`config.mk`:
```
export PLATFORM = ihp-sg13g2
export DESIGN_NAME = alsu_result_fifo
export DESIGN_NICKNAME = d
export VERILOG_FILES = /design/src/rtl/alsu_result_fifo.sv
export SDC_FILE = /design/constraint.sdc
export NUM_CORES = 1
export LEC_CHECK = 0
export ABC_AREA = 1
export BUFFER_PORTS_ARGS = -buffer_cell sg13g2_buf_4
export CAP_MARGIN = 20
export CORE_ASPECT_RATIO = 0.8
export CORE_UTILIZATION = 52
export CTS_CLUSTER_DIAMETER = 50
export DETAILED_ROUTE_END_ITERATION = 10
export PLACE_DENSITY_LB_ADDON = 0.2
export SETUP_SLACK_MARGIN = 0.02
export SYNTH_ARGS = -nofsm -noshare
export SYNTH_HDL_FRONTEND = slang
export SYNTH_SLANG_ARGS = --single-unit
```
`constraint.sdc`:
```
create_clock -name clk -period 1.2 [get_ports clk]
set_input_delay 0.06 -clock clk [delete_from_list [all_inputs] [get_ports clk]]
set_output_delay 0.06 -clock clk [all_outputs]
set_load 0.05 [all_outputs]
```
`src/rtl/alsu_result_fifo.sv`:
```
// Show-ahead result FIFO behind the ALSU with saturating result/error/drop counters.
// Optional build macro ALSU_RESULT_ERR_FILTER_EN keeps invalid-operation results out of the FIFO.
module alsu_result_fifo #(
  parameter int DEPTH = 8,
  parameter int CNT_W = 8
) (
  input  logic                     clk,
  input  logic                     rst,
  input  logic                     in_valid,
  input  logic [5:0]               alu_out,
  input  logic [15:0]              alu_leds,
  output logic                     out_valid,
  input  logic                     out_ready,
  output logic [5:0]               out_data,
  output logic                     out_err,
  output logic [$clog2(DEPTH):0]   level,
  output logic                     full,
  output logic                     empty,
  output logic [CNT_W-1:0]         res_cnt,
  output logic [CNT_W-1:0]         err_cnt,
  output logic [CNT_W-1:0]         drop_cnt
);

  localparam int PW = $clog2(DEPTH);
  localparam int LW = PW + 1;

  function automatic logic [CNT_W-1:0] sat_inc(input logic [CNT_W-1:0] v);
    return (&v) ? v : v + CNT_W'(1);
  endfunction

  logic [6:0]    mem_r [DEPTH];
  logic [PW-1:0] wr_ptr_r;
  logic [PW-1:0] rd_ptr_r;
  logic [PW-1:0] rd_next_s;
  logic [LW-1:0] level_next_s;
  logic          in_err_s;
  logic          push_s;
  logic          pop_s;
  logic          drop_s;
  logic [6:0]    entry_s;
  logic [6:0]    head_next_s;

  // Handshake decode, next level and next head (forwarding a write into the head slot).
  always_comb begin
    in_err_s     = |alu_leds;
    pop_s        = out_valid && out_ready;
`ifdef ALSU_RESULT_ERR_FILTER_EN
    push_s       = in_valid && !in_err_s && (!full || pop_s);
    drop_s       = in_valid && !in_err_s && full && !pop_s;
    entry_s      = {1'b0, alu_out};
`else
    push_s       = in_valid && (!full || pop_s);
    drop_s       = in_valid && full && !pop_s;
    entry_s      = {in_err_s, alu_out};
`endif
    rd_next_s    = pop_s ? rd_ptr_r + PW'(1) : rd_ptr_r;
    head_next_s  = (push_s && (wr_ptr_r == rd_next_s)) ? entry_s : mem_r[rd_next_s];
    case ({push_s, pop_s})
      2'b10:   level_next_s = level + LW'(1);
      2'b01:   level_next_s = level - LW'(1);
      default: level_next_s = level;
    endcase
  end

  // Storage array; intentionally not cleared by reset.
  always_ff @(posedge clk) begin
    if (rst && push_s) begin
      mem_r[wr_ptr_r] <= entry_s;
    end
  end

  // Pointers, occupancy flags, registered head and statistics.
  always_ff @(posedge clk) begin
    if (!rst) begin
      wr_ptr_r  <= '0;
      rd_ptr_r  <= '0;
      level     <= '0;
      full      <= 1'b0;
      empty     <= 1'b1;
      out_valid <= 1'b0;
      out_data  <= 6'd0;
      out_err   <= 1'b0;
      res_cnt   <= '0;
      err_cnt   <= '0;
      drop_cnt  <= '0;
    end else begin
      if (push_s) begin
        wr_ptr_r <= wr_ptr_r + PW'(1);
        res_cnt  <= sat_inc(res_cnt);
      end
      if (in_valid && in_err_s) begin
        err_cnt <= sat_inc(err_cnt);
      end
      if (drop_s) begin
        drop_cnt <= sat_inc(drop_cnt);
      end
      rd_ptr_r  <= rd_next_s;
      level     <= level_next_s;
      full      <= (level_next_s == LW'(DEPTH));
      empty     <= (level_next_s == LW'(0));
      out_valid <= (level_next_s != LW'(0));
      out_data  <= head_next_s[5:0];
`ifdef ALSU_RESULT_ERR_FILTER_EN
      out_err   <= 1'b0;
`else
      out_err   <= head_next_s[6];
`endif
    end
  end

endmodule

```
Word level (Yosys, flattened, before mapping)
Memories as Yosys holds them, arrays and structs flattened. A register that Yosys moved wholly into a read port is not among the register bits.
Index checks and enable logic that the tools add are counted.
{ "classes": {"addsub": 7, "mul": 0, "div_mod_pow": 0, "order_cmp": 0, "eq_ne": 3, "shifts": 0, "n_mux": 4, "bitwise": 3, "n_reduce_logical": 19} }
{ "op_table": {"columns": ["cell", "count"], "rows": [
  ["$add A8 B1 Y8 const B", 3],
  ["$reduce_and A8 Y1", 3],
  ["$reduce_or A16 Y1", 1],
  ["$pmux W4 S2", 1],
  ["$add A3 B1 Y3 const B", 2],
  ["$logic_and A1 B1 Y1", 6],
  ["$reduce_and A2 Y1", 3],
  ["$add A4 B1 Y4 const B", 1],
  ["$eq A4 B4 Y1 const B", 1],
  ["$logic_not A4 Y1", 1],
  ["$reduce_bool A4 Y1", 1],
  ["$sub A4 B1 Y4 const B", 1],
  ["$logic_not A1 Y1", 3],
  ["$mux W3", 1],
  ["$not A1 Y1", 3],
  ["$eq A2 B1 Y1 const B", 1],
  ["$eq A2 B2 Y1 const B", 1],
  ["$mux W1", 2],
  ["$logic_or A1 B1 Y1", 1]
]} }
{ "totals": {"regBits": 37, "latch_bits": 0, "ramBits": 56, "mem_bits_ro": 0, "inputBits": 26, "out_inout_bits": 38, "word_cells": 46, "mem_count": 1} }
{ "mem_list": {"columns": ["memory", "words", "width", "read_ports", "rd_clocked_by_memory_dff", "wr", "line", "rtl"], "rows": [
  ["mem_r", 8, 7, 1, 1, 1, "31", "logic [6:0] mem_r [DEPTH];"]
]} }

Logic depth before layout (Yosys ltp)
Gate-level depths: netlist of run 1.
{ "depth": {"depth_word": 6, "depth_mapped": 13, "mapped_depth_nobuf": 12} }

Worst setup path before layout of run 1
OpenSTA, ideal clock, no wires.
{ "synth_timing": {"kind": "reg2reg", "start": "register out_valid", "end": "register out_err, read port of mem_r", "setup_ns": 0.120, "arrival_time_ns": 1.275, "required_ns": 1.080, "path_slack_ns": -0.195, "path_stages_with_launch": 11, "path_buffers": 1, "period_less_slack_ns": 1.395, "path_cell_list": "dfrbpq_1 > nand2_2 > xnor2_1 > inv_4 > nand2_1 > nand3_1 > nor2_1 > nand2b_2 > buf_4 > o21ai_1 > nor2_1"} }
{ "synth_via": {"elab_chain_cells": 2} }
{ "synth_rtl": {"columns": ["item", "line", "rtl"], "rows": [
  ["start: declaration", "12", "output logic out_valid,"],
  ["start signal: assignment", "101", "out_valid <= (level_next_s != LW'(0));"],
  ["$logic_and A1 B1 Y1", "46", "pop_s = out_valid && out_ready;"],
  ["$mux W3", "56", "rd_next_s = pop_s ? rd_ptr_r + PW'(1) : rd_ptr_r;"],
  ["end: declaration", "15", "output logic out_err,"]
]} }
Every way passes these cells.
A chain may end at the register's enable or synchronous reset.

Worst setup path in the final report of run 1
{ "layout_timing": {"start": "register out_valid", "end": "memory mem_r[6][2]"} }
{ "layout_via": {"elab_chain_cells": 6} }
{ "layout_rtl": {"columns": ["item", "line", "rtl"], "rows": [
  ["$logic_and A1 B1 Y1", "46", null],
  ["$logic_or A1 B1 Y1", "52", "push_s = in_valid && (!full || pop_s);"],
  ["$logic_and A1 B1 Y1", "52", null],
  ["$logic_and A1 B1 Y1", "67", "if (rst && push_s) begin"],
  ["$mux W1", "67", null],
  ["$mux W1 (not written as such)", "68", "mem_r[wr_ptr_r] <= entry_s;"],
  ["end: declaration", "31", null]
]} }
Every way passes these cells.

==> impl_metrics.py, run 1 <==
metrics = {
    "final_layout": {
        "postLayoutCoreUtil_pct": 79.90,
        "area_growth_pct": 47.78,
        "diodes": 0,
        "stdcell_area_mm2": 0.01322,
        "fin_nets": 903,
        "nFillCells": 615,
        "fin_cells": 890,
        "drive_gt1_share_pct": 31.35,
    },
    "yosys": {
        "yosysMostFrequentCell": "nand2_1",
        "synth_comb_area_leader": "simple AND/OR/NAND/NOR gates",
        "ys_types": 28,
        "muxShareOfSynthArea_pct": 1.420,
        "yosysWarnings": 1,
        "ys_ff_latch": 100,
        "yosys.area.top_type": "dfrbpq_1",
        "synth-compound-area-share_pct": 12.80,
        "netlist_area_mm2": 0.008947,
        "synthSimpleGateAreaFrac_pct": 24.19,
        "netlist.area_leader.share_pct": 54.76,
        "synthXorXnorAreaFrac_pct": 0.9734,
        "seq_area_frac_synth_pct": 54.76,
        "synth.avg_cell_area_um2": 15.40,
        "synth-main-ff-cell": "dfrbpq_1",
        "synthTopCellsByArea": "dfrbpq_1 (55%), nand2_1 (11%), a21oi_1 (6.4%)",
        "yosys-top-cells-count": "nand2_1 (133), dfrbpq_1 (100), a21oi_1 (63)",
        "synthCells": 581,
    },
    "sta": {
        "report.final.slew_viol_count": 0,
        "clock_skew_ns": 0.005616,
        "max-slew-margin-rel_pct": 90.34,
        "layout_setup_ws_ns": -0.1835,
        "fmax_mhz": 722.8,
        "tightestPinTransition_ns": 0.2422,
        "drv_fanout": 1,
        "hold_violations": 0,
        "fin_crit_sh_pct": 115.3,
        "rsz0062_at_grt": "yes",
        "report.final.setup_viol": 68,
        "period_minus_slack_ns": 1.384,
        "tns_ns": -6.582,
        "holdWs_ns": 0.01246,
    },
    "route": {
        "drt_iter0_drc": 318,
        "routed_wl_um": 20960,
        "vias": 4993,
        "ant_nets": 0,
        "wl_per_cell_um": 23.55,
        "dr.pass1.iters": 5,
        "drc_errors": 0,
        "vias_per_cell": 5.610,
    },
    "place": {
        "gp_congestion": 0.4732,
        "place.port_buffers": 63,
        "place_inst": 784,
        "placed_cell_area_mm2": 0.01108,
        "preCtsSetupSlack_ns": -0.08671,
        "hpwl_um": 13680,
    },
    "pwr": {
        "power_mw": 10.64,
        "p_leak_nw": 328.8,
        "pwr_density_cell_mw_per_mm2": 804.9,
        "vdd_drop_max_mv": 9.519,
    },
    "global_routing": {
        "grt_pass1_wl_um": 29850,
        "first_global_vias": 4605,
        "overflow": 0,
        "grt_max_degree": 17,
        "grt.total_usage_pct": 9.337,
        "antenna_found_initial": 0,
    },
    "floorplan": {
        "start_util_pct": 54.07,
        "die_w_um": 181.7,
        "core_area_mm2": 0.01655,
        "fp.dieH_um": 152.3,
        "tap_cells": 0,
        "io_pins": 64,
        "dieArea_mm2": 0.02767,
        "row_count": 30,
    },
    "critical_path": {
        "path_class": "register to register",
        "required_ns": 1.34,
        "endpoint_kind": "register",
        "crit_top_cell": "nor2_2",
        "cp_slowest_stage_delay_ns": 0.19,
        "worst_setup_path_start_kind": "register",
        "worstPathArrival_ns": 1.52,
        "crit_fanout": 8,
        "crit_slowest_cell": "dfrbpq_2",
        "path_cells": "nand2_2 > buf_8 > a21oi_2 > inv_4 > nor2_2 > inv_2 > nor2_2 > inv_2 > nor2_2 > nand2_2 > buf_8 > o21ai_1",
    },
    "clock_network": {
        "path_clk_slew_ns": 0.03,
        "cts_buffers": 17,
        "cts_root_buf": "buf_8",
        "clock_path_buffers": 2,
        "clk_latency_ns": 0.30,
        "htreeDepth": 4,
        "cts_tree": "done",
        "cts.sinks": 100,
    },
    "worst_hold_path": {
        "hp-class": "input pin to register",
    },
    "run_status": {
        "violations": "fanout limit, setup timing",
        "status": "finished with violations",
    },
    "flow_run": {
        "drv_cap": 0,
    },
}
## critical path, delay by kind of cell (launching register included)
family | cells | cell delay [ns]
buffers and inverters | 5 | 0.37
AND/OR/NAND/NOR | 5 | 0.43
flip-flops | 1 | 0.19
AO/OA/AOI/OAI | 2 | 0.25
## registers in the layout, indices dropped and copies added (netlist names)
signal / count
drop_cnt: 8
full: 1
empty: 1
out_data: 6
rd_ptr_r: 3
wr_ptr_r: 3
out_valid: 1
res_cnt: 8
level: 4
mem_r: 56
out_err: 1
err_cnt: 8
## worst paths after layout
path,startpoint,endpoint,slack (ns),depth (start not counted)
setup reg to reg,out_valid,mem_r[6][2],-0.18,12
hold / removal,rst,wr_ptr_r[2],0.01,3
setup / recovery,out_valid,mem_r[6][2],-0.18,12
hold reg to reg,mem_r[0][2],mem_r[0][2],0.29,2
## placed cells by master (no fill, tap or decap), types with 2 or more instances in the layout
cell type	Yosys	routed
tiehi	1	100
dfrbpq_1	100	90
nand2_1	133	87
buf_1	15	78
buf_4	5	70
o21ai_1	60	60
nand2_2	5	51
inv_1	42	50
a21oi_1	63	47
nor2_2	4	31
buf_2	7	30
nor2_1	52	25
buf_8	0	23
nand3_1	22	22
a21oi_2	2	18
buf_16	0	17
nor2b_1	20	13
dfrbpq_2	0	10
nor3_2	3	9
nor2b_2	2	9
nor3_1	13	7
mux2_1	7	7
dlygate4sd3_1	0	7
xnor2_1	6	6
inv_2	3	5
inv_4	2	4
nor4_1	4	4
and2_1	3	3
nand4_1	2	2
nand2b_1	2	2
## kinds of logic after synthesis
family | Yosys count
compound gates | 125
buf+inv | 74
other cells | 1
simple gates | 268
flops | 100
mux | 7
xor+xnor | 6
## cell type report
type | count | area (um2) | area share (%)
clock buffer | 20 | 771.1 | 5.832
clock inverter | 12 | 65.32 | 0.4940
inverter | 47 | 286.7 | 2.168
multi-input combinational | 406 | 3945 | 29.83
sequential | 100 | 4917 | 37.19
tie | 100 | 725.8 | 5.489
timing repair buffer | 205 | 2511 | 18.99
## report_power, final
| part | internal (mW) | switching [mW] |
|---|---|---|
| sequential | 5.27 | 0.248 |
| clock | 2.05 | 1.04 |
| combinational | 0.868 | 1.17 |
| total | 8.19 | 2.46 |
## metal layers
metal,wire (um),GRT usage (%),vias up
Metal1,-,-,2472
Metal2,11020,24.18,2287
Metal3,8547,14.30,228
Metal4,1317,0,6
Metal5,75,0,-
## what timing repair did
action                                  4_1_cts  5_1_grt
endpoints found under the setup margin       58       81
setup buffers                                34       40
gates resized for setup                      51       97
hold buffers                                  7        0
hold endpoints to repair                     17        0
pin swaps                                    19       29
Note: power is estimated with default switching activity, not from simulation.
==> run 2, diff against run 1 <==
Settings changed: CORE_UTILIZATION 52 to 38, TNS_END_PERCENT set to 10.
==> run 2 against run 1 <==
Effect of this change: maximum frequency grew 9.5%; via count decreased by 13%; largest power group unchanged; register-to-register slack gained 0.12 ns; the run still ends with fanout limit, setup timing unresolved; sequential share of layout area up 2.2 points; non-clock buffer count fell by 37.
==> impl_metrics.py, run 2 (same netlist as run 1, synthesis figures left out) <==
metrics = {
    "route": {
        "vias": 4333,
        "dr_wl_metal4_um": 170,
        "wl_per_cell_um": 20.70,
        "routed_wl_um": 17590,
        "vias_per_cell": 5.098,
        "drt_iter0_drc": 191,
        "drc_errors": 0,
        "ant_nets": 0,
        "dr.pass1.iters": 4,
        "wl_metal2_um": 8725,
        "route.metal3.wl_um": 8698,
    },
    "pwr": {
        "swShare_pct": 21.65,
        "comb_power_share_pct": 17.7,
        "internal_power_mw": 8.082,
        "pwr-share-clk_pct": 29.2,
        "pwr-share-seq_pct": 53.1,
        "pwr_density_cell_mw_per_mm2": 827.6,
        "power.switching_mw": 2.233,
        "p_leak_nw": 720.5,
        "vdd_drop_max_mv": 32.74,
    },
    "clock_network": {
        "htreeDepth": 4,
        "clock_path_buffers": 2,
        "cts_tree": "done",
        "path_clk_slew_ns": 0.03,
        "clk_latency_ns": 0.29,
        "cts_root_buf": "buf_8",
        "cts.sinks": 100,
        "cts_buffers": 17,
    },
    "final_layout": {
        "fin_nets": 866,
        "diodes": 0,
        "layout_commonest_cell": "nand2_1",
        "nFillCells": 1237,
        "seq_area_mm2": 0.004906,
        "multiInputGateArea_mm2": 0.003669,
        "fin_cells": 850,
        "drive_gt1_share_pct": 21.41,
        "largest_register_ffs": 56,
        "area_growth_pct": 39.32,
        "final_cell_mix": "nand2_1 (112), tiehi (100), dfrbpq_1 (96), buf_4 (73), a21oi_1 (61)",
        "regMostFlops": "mem_r",
    },
    "sta": {
        "max-slew-margin-rel_pct": 90.20,
        "report.final.setup_viol": 39,
        "hold_violations": 0,
        "rsz0062_at_grt": "yes",
        "tightestPinTransition_ns": 0.2457,
        "fmax_mhz": 791.3,
        "holdWs_ns": 0.05749,
        "report.final.slew_viol_count": 0,
        "drv_fanout": 1,
        "period_minus_slack_ns": 1.264,
        "fin_crit_sh_pct": 105.3,
        "clock_skew_ns": 0.003463,
        "tns_ns": -1.228,
        "layout_setup_ws_ns": -0.06375,
    },
    "floorplan": {
        "start_util_pct": 39.57,
        "die_w_um": 206.6,
        "io_pins": 64,
        "tap_cells": 0,
        "row_count": 35,
        "core_area_mm2": 0.02261,
        "dieArea_mm2": 0.03558,
        "fp.dieH_um": 172.2,
    },
    "critical_path": {
        "worst_setup_path_start_kind": "register",
        "path_class": "register to register",
        "cp_slowest_stage_delay_ns": 0.19,
        "crit_fanout": 5,
        "endpoint_kind": "register",
        "cp_num_buf_inv": 5,
        "required_ns": 1.37,
        "path_cells": "nand2_2 > buf_8 > a21oi_2 > inv_4 > nor2_2 > inv_2 > nor2_2 > inv_2 > nor2_2 > nand2_2 > buf_1 > mux2_1",
        "crit_slowest_cell": "dfrbpq_2",
        "worstPathArrival_ns": 1.44,
        "crit_top_cell": "nor2_2",
        "crit_family": "simple AND/OR/NAND/NOR gates",
    },
    "global_routing": {
        "antenna_found_initial": 0,
        "grt_max_degree": 17,
        "grt.total_usage_pct": 6.903,
        "overflow": 0,
        "grt_pass1_wl_um": 28060,
        "first_global_vias": 4524,
    },
    "run_status": {
        "status": "finished with violations",
        "violations": "fanout limit, setup timing",
    },
    "place": {
        "place.port_buffers": 63,
        "hpwl_um": 13800,
        "place_inst": 798,
        "gp_congestion": 0.4538,
    },
    "worst_hold_path": {
        "hp-class": "input pin to register",
    },
    "flow_run": {
        "drv_cap": 0,
    },
}
-- run 2: cell types whose count changed in the layout (fill, tap and decap cells not counted), sizes merged --
| cell | change |
|---|---|
| dlygate4sd3 | +1 |
| buf | -41 |
-- run 2: path summary, 6_finish.rpt --
check / from / to / slack, ns / depth (start not counted)
min: in_valid / err_cnt[7] / 0.06 / 5
max reg2reg: out_valid / mem_r[6][6] / -0.06 / 12
max: out_valid / mem_r[6][6] / -0.06 / 12
min reg2reg: mem_r[6][2] / mem_r[6][2] / 0.29 / 2
-- run 2: metal layers --
layer	global-route usage (%)	vias up	share of wire, %
Metal1	-	2401	-
Metal2	15.34	1894	50
Metal3	12.51	38	49
Metal4	0	0	0.97
Metal5	0	-	0
-- run 2: area by class of cell --
type	count	area share, %
clock buffer	17	6.012
clock inverter	12	0.5240
inverter	47	2.183
multi-input combinational	406	29.43
sequential	100	39.36
tie	100	5.822
timing repair buffer	168	16.67
-- run 2: per-stage QoR --
stage	utilization (%)	setup WS (ns)	power (mW)	instance area, um2
floorplan	-	-0.09469	6.531	9671
global placement	49.52	-0.08923	7.187	11190
detailed placement	49.52	-0.1440	7.233	11190
CTS	54.61	-0.06880	10.35	12350
global route	55.14	-0.1627	10.76	12460
finish	55.14	-0.06375	10.32	12460
-- run 2: power by group through the flow --
stage | combinational [mW] | clock (mW) | sequential (mW)
floorplan | 0.863 | 0 | 5.67
global placement | 1.69 | 0 | 5.50
detailed placement | 1.72 | 0 | 5.51
CTS | 1.80 | 3.07 | 5.48
global route | 2.02 | 3.22 | 5.52
finish | 1.83 | 3.01 | 5.48
-- run 2: worst register-to-register path: stages, from the launching register on --
cell      delay (ns)
dfrbpq_2        0.19
nand2_2         0.07
buf_8           0.09
a21oi_2         0.10
inv_4           0.04
nor2_2          0.06
inv_2           0.05
nor2_2          0.06
inv_2           0.04
nor2_2          0.07
nand2_2         0.13
buf_1           0.11
mux2_1          0.13
-- run 2: timing repair --
action / in CTS / in global routing
setup buffers: 12 / 3
resized for setup: 27 / 25
setup endpoints to repair: 73 / 86
hold buffers: 8 / 0
gates cloned: 0 / 0
endpoints found under the hold margin: 17 / 0
pin swaps: 14 / 11
